## src/rtl/rom_mult_pipe.sv

```systemverilog
// rom_mult_pipe: pipelined ROM-operand multiply / multiply-accumulate with an in-order result log.
//
// Two addresses index two fixed operand ROMs (ROM1[i] = i+1, ROM2[i] = 2i+1, both mod 2^DATA_W).
// The operands are multiplied and, in mode 1, added to an accumulator. Each result is driven
// on result/result_valid and logged into a small result RAM that is drained in order by rd_en.
//
// Pipeline: S1 ROM operands -> S2 product -> S3 staged product -> result register + RAM write.
// Accept at edge T gives result_valid in the cycle after edge T+3.
//
// Ports:
//   clk, reset        clock (rising edge), asynchronous active-low reset
//   in_valid/in_ready request handshake; in_ready depends on count only
//   rom_addr1/2, mode operands and op select (0 = multiply, 1 = multiply-accumulate)
//   clr_acc           synchronous accumulator clear, acts on the op currently in S3
//   result(_valid)    last result and its one-cycle strobe
//   rd_en             pop request; rd_data/rd_valid appear one cycle after the sampling edge
//   count             entries stored in the RAM plus entries in flight
//
// Build option: define ROM_MULT_SATURATE_EN to saturate mode-1 accumulation instead of wrapping.

`timescale 1ns/1ps

module rom_mult_pipe #(
    parameter int unsigned DATA_W = 4,
    parameter int unsigned ADDR_W = 3,
    parameter int unsigned RES_W  = 8,
    parameter int unsigned RAM_AW = 3
) (
    input  logic              clk,
    input  logic              reset,
    input  logic              in_valid,
    output logic              in_ready,
    input  logic [ADDR_W-1:0] rom_addr1,
    input  logic [ADDR_W-1:0] rom_addr2,
    input  logic              mode,
    input  logic              clr_acc,
    output logic [RES_W-1:0]  result,
    output logic              result_valid,
    input  logic              rd_en,
    output logic [RES_W-1:0]  rd_data,
    output logic              rd_valid,
    output logic [RAM_AW:0]   count
);

    localparam int unsigned   RamDepth = 2 ** RAM_AW;
    localparam logic [RAM_AW:0] CntFull = (RAM_AW + 1)'(RamDepth);

    function automatic logic [DATA_W-1:0] rom1(input logic [ADDR_W-1:0] a);
        return DATA_W'(32'(a) + 32'd1);
    endfunction

    function automatic logic [DATA_W-1:0] rom2(input logic [ADDR_W-1:0] a);
        return DATA_W'(32'(a) * 32'd2 + 32'd1);
    endfunction

    // Pipeline registers
    logic                s1_valid_q, s2_valid_q, s3_valid_q;
    logic                s1_mode_q, s2_mode_q, s3_mode_q;
    logic [DATA_W-1:0]   s1_op1_q, s1_op2_q;
    logic [RES_W-1:0]    s2_prod_q, s3_prod_q;
    logic [2*DATA_W-1:0] prod;

    // Result / accumulator
    logic [RES_W-1:0]    acc_q, acc_d, acc_base, mac_res, res_d, result_q;
    logic                result_valid_q;

    // Result log
    logic [RES_W-1:0]    ram [RamDepth];
    logic [RAM_AW-1:0]   wr_ptr_q, rd_ptr_q, pop_addr_q;
    logic [RAM_AW:0]     count_q, count_d, stored_q, stored_d;
    logic                pop_pend_q, rd_valid_q;
    logic [RES_W-1:0]    rd_data_q;

    logic                accept, pop;

    assign in_ready = (count_q < CntFull);
    assign accept   = in_valid && in_ready;
    // Only entries already written can be popped, so a same-cycle write is never read.
    assign pop      = rd_en && (stored_q != '0);

    assign prod = (2 * DATA_W)'(s1_op1_q) * (2 * DATA_W)'(s1_op2_q);

    always_comb begin
        acc_base = clr_acc ? '0 : acc_q;
`ifdef ROM_MULT_SATURATE_EN
        begin
            logic [RES_W:0] sum_w;
            sum_w   = {1'b0, acc_base} + {1'b0, s3_prod_q};
            mac_res = sum_w[RES_W] ? '1 : sum_w[RES_W-1:0];
        end
`else
        mac_res = acc_base + s3_prod_q;
`endif
        res_d = s3_mode_q ? mac_res : s3_prod_q;

        acc_d = acc_q;
        if (s3_valid_q && s3_mode_q) begin
            acc_d = mac_res;
        end else if (clr_acc) begin
            acc_d = '0;
        end
    end

    always_comb begin
        count_d = count_q;
        unique case ({accept, pop})
            2'b10:   count_d = count_q + 1'b1;
            2'b01:   count_d = count_q - 1'b1;
            default: count_d = count_q;
        endcase

        stored_d = stored_q;
        unique case ({s3_valid_q, pop})
            2'b10:   stored_d = stored_q + 1'b1;
            2'b01:   stored_d = stored_q - 1'b1;
            default: stored_d = stored_q;
        endcase
    end

    always_ff @(posedge clk or negedge reset) begin
        if (!reset) begin
            s1_valid_q     <= 1'b0;
            s2_valid_q     <= 1'b0;
            s3_valid_q     <= 1'b0;
            s1_mode_q      <= 1'b0;
            s2_mode_q      <= 1'b0;
            s3_mode_q      <= 1'b0;
            s1_op1_q       <= '0;
            s1_op2_q       <= '0;
            s2_prod_q      <= '0;
            s3_prod_q      <= '0;
            acc_q          <= '0;
            result_q       <= '0;
            result_valid_q <= 1'b0;
            wr_ptr_q       <= '0;
            rd_ptr_q       <= '0;
            pop_addr_q     <= '0;
            count_q        <= '0;
            stored_q       <= '0;
            pop_pend_q     <= 1'b0;
            rd_valid_q     <= 1'b0;
            rd_data_q      <= '0;
        end else begin
            s1_valid_q <= accept;
            s1_mode_q  <= mode;
            s1_op1_q   <= rom1(rom_addr1);
            s1_op2_q   <= rom2(rom_addr2);

            s2_valid_q <= s1_valid_q;
            s2_mode_q  <= s1_mode_q;
            s2_prod_q  <= RES_W'(prod);

            s3_valid_q <= s2_valid_q;
            s3_mode_q  <= s2_mode_q;
            s3_prod_q  <= s2_prod_q;

            acc_q          <= acc_d;
            result_valid_q <= s3_valid_q;
            if (s3_valid_q) begin
                result_q <= res_d;
                wr_ptr_q <= wr_ptr_q + 1'b1;
            end

            count_q  <= count_d;
            stored_q <= stored_d;

            // Pop: pointer advances at the sampling edge, the RAM read lands one edge later.
            pop_pend_q <= pop;
            if (pop) begin
                pop_addr_q <= rd_ptr_q;
                rd_ptr_q   <= rd_ptr_q + 1'b1;
            end
            rd_valid_q <= pop_pend_q;
            if (pop_pend_q) begin
                rd_data_q <= ram[pop_addr_q];
            end
        end
    end

    // RAM contents are not reset.
    always_ff @(posedge clk) begin
        if (s3_valid_q) begin
            ram[wr_ptr_q] <= res_d;
        end
    end

    assign result       = result_q;
    assign result_valid = result_valid_q;
    assign rd_data      = rd_data_q;
    assign rd_valid     = rd_valid_q;
    assign count        = count_q;

endmodule

```

## config.mk

```make
export PLATFORM = asap7
export DESIGN_NAME = rom_mult_pipe
export DESIGN_NICKNAME = d
export VERILOG_FILES = /design/src/rtl/rom_mult_pipe.sv
export SDC_FILE = /design/constraint.sdc
export NUM_CORES = 1
export LEC_CHECK = 0
export BUFFER_PORTS_ARGS = -buffer_cell BUFx2_ASAP7_75t_R
export CORE_UTILIZATION = 55
export CORNER = TC
export DETAILED_ROUTE_END_ITERATION = 8
export PLACE_DENSITY = 0.75
export RECOVER_POWER = 50
export SYNTH_ARGS = -nofsm -noshare
export SYNTH_HDL_FRONTEND = slang
export SYNTH_SLANG_ARGS = --single-unit
```

## constraint.sdc

```tcl
# times in ps, capacitances in fF
create_clock -name clk -period 690 [get_ports clk]
set_clock_uncertainty 20 [all_clocks]
set_input_delay 34.5 -clock clk [delete_from_list [all_inputs] [get_ports clk]]
set_output_delay 34.5 -clock clk [all_outputs]
set_load 2 [all_outputs]
```

### After elaboration in Yosys (flattened, before gate mapping)

Memories as Yosys holds them, arrays and structs flattened. A register that Yosys moved wholly into a read port is not among the register bits.
Index checks and enable logic that the tools add are counted.

| word-level totals | value |
|---|---|
| output and inout port bits | 23 |
| bits of input ports | 12 |
| memories kept | 1 |
| bits in writable memories | 64 |
| register bits | 66 |

| cells by class | value |
|---|---|
| reduce and logical (&&, ||, !) cells | 7 |
| muxes and demuxes | 7 |
| multiply operators | 1 |
| equality and inequality tests | 4 |
| add/subtract/negate cells | 9 |
| magnitude comparators | 1 |

Memory list:

| memory | words | bits a word | rd ports | clocked after memory_dff | write ports | RTL line | source |
|---|---|---|---|---|---|---|---|
| ram | 8 | 8 | 1 | 1 | 1 | 68 | `logic [RES_W-1:0] ram [RamDepth];` |

Operator list:

| kind | number |
|---|---|
| 2-to-1 mux 8 bit | 3 |
| one-hot mux 4 bit (2 select lines) | 2 |
| adder 4 x 1 -> 4 bit (second input constant) | 3 |
| adder 8 bit | 1 |
| multiplier 4 x 4 -> 8 bit | 1 |
| subtractor 4 x 1 -> 4 bit (second input constant) | 2 |
| adder 3 x 1 -> 3 bit (second input constant) | 2 |
| adder 3 x 1 -> 4 bit (second input constant) | 1 |
| equality test 2 x 1 -> 1 bit (second input constant) | 2 |
| equality test 2 bit (second input constant) | 2 |
| less-than comparator 4 bit (second input constant) | 1 |
| nonzero test 2 bit | 2 |
| nonzero test 4 bit | 1 |
| logical AND 1 bit | 3 |
| 2-to-1 mux 1 bit | 2 |
| logical NOT 1 bit | 1 |

### Depth between registers and ports, before layout

Gate-level depths: netlist of run 1.

| logic depth | value |
|---|---|
| word-level depth | 4 |
| gate-level depth with buffers | 11 |
| mapped depth without buffers | 11 |

### Worst setup path before layout of run 1

No wires, ideal clock.

| timing | value |
|---|---|
| kind | register to register |
| start | reg s1_op2_q[2] |
| end | reg s2_prod_q[6] |
| data required time | 645.8 ps |
| library setup time | 24.2 ps |
| arrival | 380.0 ps |
| period minus slack after synthesis | 424.2 ps |
| cell stages (with the launch flop) | 11 |
| buffers on the path | 1 |
| slack | 265.8 ps |
| cells stage by stage | DFFASRHQNx1 > BUFx6f > OR2x2 > XOR2x2 > XNOR2x2 > FAx1 > INVx1 > FAx1 > MAJx2 > OA222x2 > XNOR2x1 |

| on the way | value |
|---|---|
| longest elaborated chain between the ends | 1 |

Ends and longest elaborated chain:

| element | RTL line | source |
|---|---|---|
| start, declared | 59 | `logic [DATA_W-1:0] s1_op1_q, s1_op2_q;` |
| start signal, assigned | 147 | `s1_op2_q <= rom2(rom_addr2);` |
| multiplier 4 x 4 -> 8 bit | 81 | `assign prod = (2 * DATA_W)'(s1_op1_q) * (2 * DATA_W)'(s1_op2_q);` |
| named net prod[6] | 61 | `logic [2*DATA_W-1:0] prod;` |
| end signal, assigned | 151 | `s2_prod_q <= RES_W'(prod);` |
| end, declared | 60 | `logic [RES_W-1:0] s2_prod_q, s3_prod_q;` |

The timed path passes the listed nets, and every way through them passes these cells.
A chain may end at the register's enable or synchronous reset.

### Worst setup path in the final report of run 1

| timing | value |
|---|---|
| start | reg stored_q[0] |
| end | reg stored_q[3] |

| on the way | value |
|---|---|
| longest elaborated chain between the ends | 4 |
| elaborated cells between the ends (all ways) | 8 |
| classes of those cells | add/sub (2); eq/ne (2); mux (1); reduce/logical (3) |

Ends and longest elaborated chain:

| element | RTL line | source |
|---|---|---|
| start, declared | 70 | `logic [RAM_AW:0] count_q, count_d, stored_q, stored_d;` |
| start signal, assigned | 165 | `stored_q <= stored_d;` |
| nonzero test 4 bit (*) | 79 | `assign pop = rd_en && (stored_q != '0);` |
| logical AND 1 bit (*) | 79 |  |
| named net pop | 74 | `logic accept, pop;` |
| equality test 2 x 1 -> 1 bit / equality test 2 bit (equally long branches) | 113 | `unique case ({s3_valid_q, pop})` |
| one-hot mux 4 bit (2 select lines) / nonzero test 2 bit (equally long branches) | - |  |

Mark *: on every way through the listed nets, which the timed path passes. The rest lies on a longest branch.

==> impl_metrics.py, run 1 <==
metrics = {
    "floorplan": {
        "die_x_um": 15.5,
        "die_height_um": 15.5,
        "dieArea_um2": 240,
        "io_pins": 35,
        "coreArea_um2": 178,
        "start_util_pct": 56.3,
        "fp-row-count": 49,
    },
    "timing": {
        "fmax_ghz": 2.18,
        "fin_hold_ws_ps": 3.68,
        "hold_violations": 0,
        "slew_viol_final": 75,
        "min_period_ps": 459,
        "setup_tns_ps": 0,
        "tightest_slew_ps": 328,
        "relSlewSlack_pct": -2.39,
        "setup_viol": 0,
        "rsz0062_at_grt": "false",
        "fin_crit_sh_pct": 66.6,
    },
    "drt": {
        "vias": 6386,
        "ant_nets": 0,
        "dr.first_iter.drc_count": 184,
        "wirelength_um": 1720,
        "via_per_inst": 6.65,
        "drc": 0,
        "wl_m3_um": 929,
        "dr.pass1.iters": 4,
        "wl_m4_um": 133,
        "wl_m2_um": 626,
        "wire_per_inst_um": 1.79,
    },
    "clock_network": {
        "ctsHtreeMaxLevel": 4,
        "clk_pin_slew_ps": 15,
        "cts_sinks": 138,
        "clock_path_buffers": 2,
        "cts_made_buffers": 17,
        "postCtsSetupBuffers": 0,
        "ctsRootBufferMaster": "BUFx4",
        "clock_latency_ps": 87,
        "cts_tree": "done",
    },
    "critical_path": {
        "ff2ff_path_depth": 11,
        "cp.required_ps": 735,
        "r2r_slack_ps": 231,
        "rr_startpoint": "stored_q[0]",
        "r2r-end": "stored_q[3]",
        "crit_path_max_fanout": 10,
        "path_cells": "INVx1, OR4x1, NAND2x1, INVx5, NAND2x1, INVx1, FAx1, FAx1, AND3x1, AO21x1, XNOR2x2",
        "crit_arrival_ps": 505,
        "cp-start-kind": "flip-flop",
        "criticalPathCategory": "flip-flop to flip-flop",
        "crit_path_top_delay_cell": "DFFASRHQNx1",
        "critPathMaxStageDelay_ps": 64,
        "critPathCaptureType": "flip-flop",
    },
    "power_and_ir_drop": {
        "comb_power_share_pct": 39.9,
        "p_per_area_nw_per_um2": 10200,
        "p_int_uw": 777,
        "switching_share_pct": 33.2,
        "ir_drop_mv": 2.88,
        "p_clk_share_pct": 20.6,
        "p_sw_uw": 386,
        "seq_power_share_pct": 39.5,
        "power.leakage_uw": 0.0821,
    },
    "final_layout": {
        "antenna_cells": 0,
        "layout.cells.non_filler": 961,
        "drive_above_1_share_pct": 30.4,
        "final_nets": 872,
        "syn2layout_area_growth_pct": 13.8,
    },
    "placement": {
        "dp_cells": 888,
        "hpwl_um": 1170,
        "gp_congestion": 0.566,
        "portBuffers": 34,
    },
    "synth": {
        "async_flop_share_pct": 53.6,
        "yosys-top-cells-area": "DFFASRHQNx1 (28%), DFFHQNx1 (19%), AO21x1 (6.4%)",
        "synth_common_cells": "INVx1 (94), DFFASRHQNx1 (74), AO21x1 (73), NOR2x1 (73), NAND2x1 (69)",
        "synth_ff_type": "DFFASRHQNx1",
        "ys_seq_elements": 138,
        "syn_area_um2": 100,
        "avgSynthCellArea_um2": 0.139,
        "netlist.area_leader.share_pct": 28.0,
        "yosys_warnings": 1,
        "synth.distinct_cells": 34,
        "synthCells": 720,
        "yosysMostFrequentCell": "INVx1",
        "synth_top_area_cell": "DFFASRHQNx1",
        "ys_seq_area_share_pct": 46.6,
    },
    "global_route": {
        "overflow": 0,
        "grt_start_max_net_pins": 75,
        "grt_pass1_vias": 6026,
        "grt_pass1_wl_um": 2840,
        "grt_util_all_layers_pct": 9.04,
    },
    "flow_run": {
        "max_cap_violations": 0,
    },
    "min_path": {
        "hold_depth": 5,
        "hold_class": "input port to flip-flop",
        "worstHoldStart": "rom_addr1[1]",
        "holdPathEnd": "s1_op1_q[3]",
    },
    "run_status": {
        "status": "complete, but fails checks",
        "violations": "slew limit",
    },
}
flip-flops by register name, summed over array words and instances, names as in the netlist, 3 cells and up:
| signal | flops |
|---|---|
| s3_prod_q | 8 |
| ram | 64 |
| rd_ptr_q | 3 |
| acc_q | 8 |
| stored_q | 4 |
| s1_op1_q | 4 |
| s2_prod_q | 8 |
| pop_addr_q | 3 |
| count | 4 |
| s1_op2_q | 4 |
| result | 8 |
| rd_data | 8 |
| wr_ptr_q | 3 |
power groups by stage:
stage / Sequential (µW) / Clock (µW) / Combinational, µW
floorplan: 444 / 0 / 420
global placement: 462 / 0 / 450
detailed placement: 465 / 0 / 457
finish: 459 / 240 / 464
global route: 465 / 250 / 487
CTS: 459 / 242 / 464
what timing repair did:
item                       CTS  global route
hold buffers                40             1
hold endpoints to repair    91             6
setup endpoints to repair    0             0
gates resized for setup      0             0
critical path, delay by kind of cell (launching register included):
family / cells / cell delay (ps)
AO/OA/AOI/OAI: 1 / 23
XOR/XNOR: 1 / 29
adder cells (fa/ha/maj): 2 / 69
buffers and inverters: 3 / 72
flip-flops: 1 / 64
AND/OR/NAND/NOR: 4 / 158
routing by layer:
metal / up-vias / share of wire [%] / track usage (%)
M1: 2460 / - / -
M2: 3568 / 36 / 19.6
M3: 321 / 54 / 19.5
M4: 37 / 7.7 / 2.78
M5: 0 / 1.8 / 2.11
M6: 0 / 0 / 0
M7: - / 0 / 0
layout make-up:
type / count / area [µm²]
clock buffer: 28 / 5.02
clock inverter: 4 / 0.335
fill: 866 / 63.9
inverter: 97 / 4.32
multi-input combinational: 444 / 45.9
sequential: 138 / 46.7
tap: 98 / 2.86
tie: 75 / 3.28
timing repair buffer: 77 / 5.63
how the worst max path moves through the flow:
stage | slack (ps) | endpoint | startpoint | cells after the start
finish | 231 | stored_q[3] | stored_q[0] | 11
global route | 217 | s2_prod_q[6] | s1_op2_q[2] | 9
CTS | 232 | s2_prod_q[6] | s1_op2_q[2] | 9
detailed placement | 232 | s2_prod_q[6] | s1_op2_q[2] | 9
global placement | 242 | s2_prod_q[6] | s1_op2_q[2] | 9
floorplan | 266 | s2_prod_q[6] | s1_op2_q[2] | 10
through the flow:
step | util, % | area, µm² | worst slack (ps) | power (µW)
floorplan | - | 103 | 266 | 864
global placement | 59.4 | 106 | 242 | 912
detailed placement | 59.4 | 106 | 232 | 922
CTS | 64.1 | 114 | 232 | 1170
global route | 64.1 | 114 | 217 | 1200
finish | 64.1 | 114 | 231 | 1160
cells by family after synthesis:
group | after synthesis | synth area share, %
buffers and inverters | 137 | 7.51
and+or+nand+nor | 224 | 19.7
other | 1 | 0.0437
xor gates and xnor gates | 42 | 6.78
DFF | 138 | 46.6
adders and majority gates | 18 | 3.08
AOI/OAI and AO/OA | 160 | 16.2
cell usage in the layout, fill, tap and decap left out, types with 3 or more instances in the layout:
| cell | instances |
|---|---|
| AND2x2 | 16 |
| AND3x1 | 18 |
| AO21x1 | 73 |
| AOI21x1 | 3 |
| BUFx10 | 19 |
| BUFx2 | 81 |
| DFFASRHQNx1 | 74 |
| DFFHQNx1 | 64 |
| FAx1 | 10 |
| INVx1 | 95 |
| INVx3 | 3 |
| MAJx2 | 8 |
| NAND2x1 | 70 |
| NOR2x1 | 73 |
| OA211x2 | 33 |
| OA21x2 | 38 |
| OAI21x1 | 6 |
| OR2x2 | 14 |
| OR3x1 | 27 |
| OR4x1 | 3 |
| TIEHIx1 | 75 |
| XNOR2x1 | 4 |
| XNOR2x2 | 27 |
| XOR2x2 | 11 |
(Power assumes the default switching activity.)
==> run 2, diff against run 1 <==
--- a/config.mk
+++ b/config.mk
@@ -9,7 +9,7 @@
 export CORE_UTILIZATION = 55
 export CORNER = TC
 export DETAILED_ROUTE_END_ITERATION = 8
-export PLACE_DENSITY = 0.75
+export PLACE_DENSITY = 0.77
 export RECOVER_POWER = 50
 export SYNTH_ARGS = -nofsm -noshare
 export SYNTH_HDL_FRONTEND = slang
==> constraint.sdc (replaced) <==
# times in ps, capacitances in fF
create_clock -name clk -period 395 [get_ports clk]
set_clock_uncertainty 20 [all_clocks]
set_input_delay 19.75 -clock clk [delete_from_list [all_inputs] [get_ports clk]]
set_output_delay 19.75 -clock clk [all_outputs]
set_load 2 [all_outputs]
==> run 2 against run 1 <==
The run ends with setup timing unresolved. Maximum frequency grew 13%. Design area grew 5.1%. Routed wire length grew 5.1%. Sequential share of layout area shrank 2.0 points. Final cell count grew 6.0%. Critical endpoint is now s2_prod_q[6]. Highest routed layer unchanged.
==> impl_metrics.py, run 2 (synthesized netlist as in run 1, its figures left out) <==
metrics = {
    "critical_path": {
        "crit_arrival_ps": 450,
        "setup.worst_path.end": "s2_prod_q[6]",
        "cp.required_ps": 438,
        "rr_startpoint": "s1_op1_q[2]",
        "critPathCaptureType": "flip-flop",
        "cp-startpoint": "s1_op1_q[2]",
        "ff2ff_path_depth": 9,
        "cp-start-kind": "flip-flop",
        "crit_path_max_fanout": 3,
        "criticalPathCategory": "flip-flop to flip-flop",
        "r2r-end": "s2_prod_q[6]",
        "r2r_slack_ps": -12,
    },
    "drt": {
        "vias": 6704,
        "wl_m4_um": 153,
        "dr.pass1.iters": 4,
        "ant_nets": 0,
        "via_per_inst": 6.58,
        "wl_m2_um": 627,
        "dr.first_iter.drc_count": 134,
        "wirelength_um": 1810,
        "drc": 0,
        "wire_per_inst_um": 1.77,
        "wl_m3_um": 992,
    },
    "timing": {
        "fin_crit_sh_pct": 103,
        "fmax_ghz": 2.46,
        "tightest_slew_ps": 169,
        "min_period_ps": 407,
        "slew_viol_final": 0,
        "rsz0062_at_grt": "true",
        "finalWorstSetupSlack_ps": -11.8,
        "fin_hold_ws_ps": 5.70,
        "setup_tns_ps": -23.2,
        "setup_viol": 3,
        "hold_violations": 0,
        "relSlewSlack_pct": 47.3,
    },
    "final_layout": {
        "fillers": 858,
        "top_register": "ram",
        "final_area_um2": 120,
        "mostFrequentLayoutCells": "INVx1 (97), BUFx2 (96), TIEHIx1 (75)",
        "drive_above_1_share_pct": 34.6,
        "final-seq-area_um2": 46.7,
        "syn2layout_area_growth_pct": 19.6,
        "final_nets": 930,
        "largest_register_ffs": 64,
        "antenna_cells": 0,
        "final_common_cell": "INVx1",
        "multiInputGateArea_um2": 45.9,
    },
    "floorplan": {
        "dieArea_um2": 240,
        "io_pins": 35,
        "die_x_um": 15.5,
        "coreArea_um2": 178,
        "fp-row-count": 49,
        "die_height_um": 15.5,
        "start_util_pct": 56.3,
    },
    "clock_network": {
        "cts_made_buffers": 17,
        "cts_tree": "done",
        "clock_path_buffers": 2,
        "clk_pin_slew_ps": 16,
        "cts_sinks": 138,
        "clock_latency_ps": 84,
        "ctsRootBufferMaster": "BUFx4",
        "ctsHtreeMaxLevel": 4,
    },
    "global_route": {
        "grt_util_all_layers_pct": 9.40,
        "grt.m2_usage_pct": 19.4,
        "busiest_layer": "M3",
        "grt_pass1_vias": 6144,
        "overflow": 0,
        "grt_pass1_wl_um": 2920,
        "grtUsagem4_pct": 2.91,
        "grt_start_max_net_pins": 66,
        "use_m3_pct": 21.0,
    },
    "placement": {
        "hpwl_um": 1210,
        "gp_congestion": 0.547,
        "portBuffers": 34,
        "place_area_um2": 109,
        "detailedPlace.worstSlack_ps": -18.9,
    },
    "power_and_ir_drop": {
        "ir_drop_mv": 5.47,
        "p_clk_share_pct": 22.5,
        "power.leakage_uw": 0.0903,
        "switching_share_pct": 32.5,
        "p_sw_uw": 693,
        "seq_power_share_pct": 36.9,
        "comb_power_share_pct": 40.7,
        "p_per_area_nw_per_um2": 17800,
        "p_int_uw": 1440,
    },
    "run_status": {
        "status": "complete, but fails checks",
        "violations": "setup timing",
    },
    "min_path": {
        "hold_class": "input port to async pin",
    },
    "flow_run": {
        "max_cap_violations": 0,
    },
}
run 2: changes by cell type in the layout (fill, tap and decap cells not counted), sizes merged:
cell | previous run | this run
BUF | 105 | 159
INV | 101 | 105
run 2: timing repair:
| action | in CTS | in global routing |
|---|---|---|
| hold buffers | 57 | 0 |
| resized for setup | 0 | 0 |
| setup buffers | 4 | 4 |
| gates cloned | 0 | 0 |
| endpoints found under the setup margin | 4 | 3 |
| pin swaps | 2 | 4 |
| endpoints found under the hold margin | 56 | 0 |
run 2: power by group through the flow:
stage               clock network [µW]  registers [µW]  logic (µW)
floorplan                            0             776         733
global placement                     0             793         826
detailed placement                   0             797         839
CTS                                482             786         858
global route                       495             796         907
finish                             479             785         867
run 2: final cells by class:
| type | instances | area share [%] |
|---|---|---|
| sequential | 138 | 39.0 |
| multi-input combinational | 444 | 38.3 |
| timing repair buffer | 135 | 8.79 |
| clock buffer | 24 | 4.70 |
| inverter | 97 | 3.61 |
| tie | 75 | 2.74 |
| tap | 98 | 2.39 |
| clock inverter | 8 | 0.475 |
run 2: worst max-delay path: stages (launching register included):
cell and delay [ps]:
DFFASRHQNx1 62, OR2x2 31, XOR2x2 35, XNOR2x2 38
FAx1 45, INVx1 25, FAx1 38, MAJx2 34
OA222x2 35, XNOR2x1 22
run 2: layer usage:
layer	vias up	share of wire, %
M7	-	0
M6	0	0
M5	0	1.9
M4	43	8.5
M3	341	55
M2	3744	35
M1	2576	-
run 2: worst min-delay path by stage:
| stage | startpoint | end | slack, ps |
|---|---|---|---|
| after floorplan | reset | acc_q[0] | -21 |
| after global placement | rom_addr2[2] | s1_op2_q[3] | 5 |
| after CTS | rd_en | pop_pend_q | 1 |
| after detailed placement | rom_addr2[2] | s1_op2_q[3] | 5 |
| after global routing | rom_addr1[1] | s1_op1_q[3] | 2 |
| final | reset | s1_op1_q[1] | 6 |
run 2: through the flow:
step	total power, µW	util [%]	std cells
floorplan	1510	-	794
global placement	1620	61.2	922
finish	2130	67.4	1019
global route	2200	67.4	1019
detailed placement	1640	61.2	922
CTS	2130	67.2	1015
==> run 3, diff against run 2 <==
--- a/config.mk
+++ b/config.mk
@@ -5,12 +5,13 @@
 export SDC_FILE = /design/constraint.sdc
 export NUM_CORES = 1
 export LEC_CHECK = 0
-export BUFFER_PORTS_ARGS = -buffer_cell BUFx2_ASAP7_75t_R
+export BUFFER_PORTS_ARGS = -buffer_cell BUFx3_ASAP7_75t_R
 export CORE_UTILIZATION = 55
 export CORNER = TC
 export DETAILED_ROUTE_END_ITERATION = 8
 export PLACE_DENSITY = 0.77
 export RECOVER_POWER = 50
+export SKIP_LAST_GASP = 1
 export SYNTH_ARGS = -nofsm -noshare
 export SYNTH_HDL_FRONTEND = slang
 export SYNTH_SLANG_ARGS = --single-unit
==> run 3 against run 2 <==
The run ends with slew limit, setup timing unresolved. Global-route usage about the same. Worst setup slack better by 12 ps. Register-to-register slack better by 12 ps. Final cell count is 0.20% lower. Design area fell by 0.53%. Non-clock buffer count is 2 lower. First-iteration DRC count increased by 28%. Power down 1.9%. Utilization is 0.36 points lower. Sequential power hardly changed. Critical path type unchanged. Critical endpoint unchanged. Largest cell class unchanged.
==> impl_metrics.py, run 3 (synthesized netlist as in run 1, its figures left out) <==
metrics = {
    "floorplan": {
        "start_util_pct": 56.3,
        "fp-row-count": 49,
        "die_height_um": 15.5,
        "coreArea_um2": 178,
        "dieArea_um2": 240,
        "io_pins": 35,
        "die_x_um": 15.5,
    },
    "final_layout": {
        "mostFrequentLayoutCells": "INVx1 (94), BUFx2 (76), TIEHIx1 (75)",
        "final_nets": 928,
        "drive_above_1_share_pct": 34.7,
        "largest_register_ffs": 64,
        "syn2layout_area_growth_pct": 18.9,
        "final_area_um2": 119,
        "fillers": 818,
        "layout.cells.non_filler": 1017,
        "final_common_cell": "INVx1",
        "top_register": "ram",
        "antenna_cells": 0,
        "fin_util_pct": 67.0,
    },
    "drt": {
        "via_per_inst": 6.48,
        "dr.first_iter.drc_count": 171,
        "wire_per_inst_um": 1.77,
        "drc": 0,
        "ant_nets": 0,
        "wirelength_um": 1800,
        "vias": 6590,
        "dr.pass1.iters": 4,
    },
    "timing": {
        "slew_viol_final": 75,
        "fin_hold_ws_ps": 7.59,
        "tightest_slew_ps": 332,
        "finalWorstSetupSlack_ps": -0.118,
        "fin_crit_sh_pct": 100,
        "hold_violations": 0,
        "setup_viol": 1,
        "relSlewSlack_pct": -3.88,
        "min_period_ps": 395,
        "rsz0062_at_grt": "true",
        "fmax_ghz": 2.53,
    },
    "global_route": {
        "grt_util_all_layers_pct": 9.42,
        "grt_pass1_wl_um": 2950,
        "grt_start_max_net_pins": 75,
        "grt_pass1_vias": 6267,
        "overflow": 0,
    },
    "placement": {
        "portBuffers": 34,
        "dp_cells": 921,
        "gp_congestion": 0.553,
        "detailedPlace.worstSlack_ps": -18.8,
        "hpwl_um": 1190,
        "place_area_um2": 109,
    },
    "min_path": {
        "hold_class": "input port to flip-flop",
        "hold_depth": 7,
    },
    "critical_path": {
        "crit_top_cell": "FAx1",
        "crit_path_max_fanout": 3,
        "cp.required_ps": 440,
        "crit_path_top_delay_cell": "DFFASRHQNx1",
        "ff2ff_path_depth": 9,
        "criticalPathCategory": "flip-flop to flip-flop",
        "path_cells": "OR2x2, XOR2x2, XNOR2x2, FAx1, INVx1, FAx1, MAJx2, OA222x2, XNOR2x1",
        "cp-start-kind": "flip-flop",
        "critPathMaxStageDelay_ps": 64,
        "crit_arrival_ps": 440,
        "critPathCaptureType": "flip-flop",
    },
    "clock_network": {
        "clock_path_buffers": 2,
        "cts_made_buffers": 17,
        "ctsRootBufferMaster": "BUFx4",
        "clk_pin_slew_ps": 16,
        "ctsHtreeMaxLevel": 4,
        "clock_latency_ps": 86,
        "cts_tree": "done",
        "cts_sinks": 138,
    },
    "power_and_ir_drop": {
        "p_per_area_nw_per_um2": 17500,
        "power.leakage_uw": 0.0895,
        "ir_drop_mv": 5.35,
    },
    "run_status": {
        "status": "complete, but fails checks",
        "violations": "slew limit, setup timing",
    },
    "flow_run": {
        "max_cap_violations": 0,
    },
}
==> run 3: changes by cell type in the layout (fill, tap and decap cells not counted), moves of 2 or more <==
cell,change
BUFx24,-4
INVx1,-3
BUFx3,+20
BUFx10,+3
BUFx2,-20
BUFx8,+3
INVx3,-2
INVx5,+2
INVx4,+2
==> run 3: power by group <==
group | switching (µW) | leakage [µW] | total, µW | internal [µW]
sequential | 124 | 0.0272 | 785 | 661
combinational | 400 | 0.0543 | 871 | 472
clock | 169 | 0.00801 | 434 | 265
==> run 3: cell type report <==
| class | instances | area (µm²) | share of cell area (%) |
|---|---|---|---|
| Tap cell | 98 | 2.86 | 2.40 |
| Inverter | 97 | 4.33 | 3.63 |
| Multi-Input combinational cell | 444 | 45.9 | 38.5 |
| Sequential cell | 138 | 46.7 | 39.2 |
| Clock inverter | 6 | 0.554 | 0.465 |
| Clock buffer | 26 | 4.99 | 4.18 |
| Tie cell | 75 | 3.28 | 2.75 |
| Timing Repair Buffer | 133 | 10.6 | 8.89 |
==> run 3: timing repair <==
item / 4_1_cts / 5_1_grt
setup buffers: 3 / 4
setup endpoints to repair: 4 / 3
hold buffers: 56 / 1
hold endpoints to repair: 100 / 1
pin swaps: 3 / 5
==> run 3: final timing paths <==
check / from / to / slack, ps
setup / recovery: s1_op2_q[1] / s2_prod_q[6] / -0.1
hold / removal: rom_addr1[0] / s1_op1_q[0] / 8
setup reg to reg: s1_op2_q[1] / s2_prod_q[6] / -0.1
hold reg to reg: s2_prod_q[4] / s3_prod_q[4] / 22
max in group asynchronous: reset / acc_q[6] / 220
min in group asynchronous: reset / count[3] / 54
==> run 3: worst max-delay path: cells and delay by family, from the launching register on <==
kind | cells | cell delay, ps
and+or+nand+nor | 1 | 31
buffers and inverters | 1 | 22
xor gates and xnor gates | 3 | 95
adders and majority gates | 3 | 106
AOI/OAI and AO/OA | 1 | 35
DFF | 1 | 64
==> run 3: metal layers <==
layer	vias up	wire length, µm	track usage, %
M1	2573	-	-
M2	3670	628	19.9
M3	314	986	20.8
M4	33	145	2.37
M5	0	34	2.61
M6	0	0	0
M7	-	0	0
==> run 3: stage by stage <==
stage                     total power, µW  TNS (ps)
after floorplan                      1510     -37.5
after global placement               1630     -15.8
after detailed placement             1650     -34.6
after CTS                            2090         0
after global routing                 2160     -17.3
final                                2090    -0.118
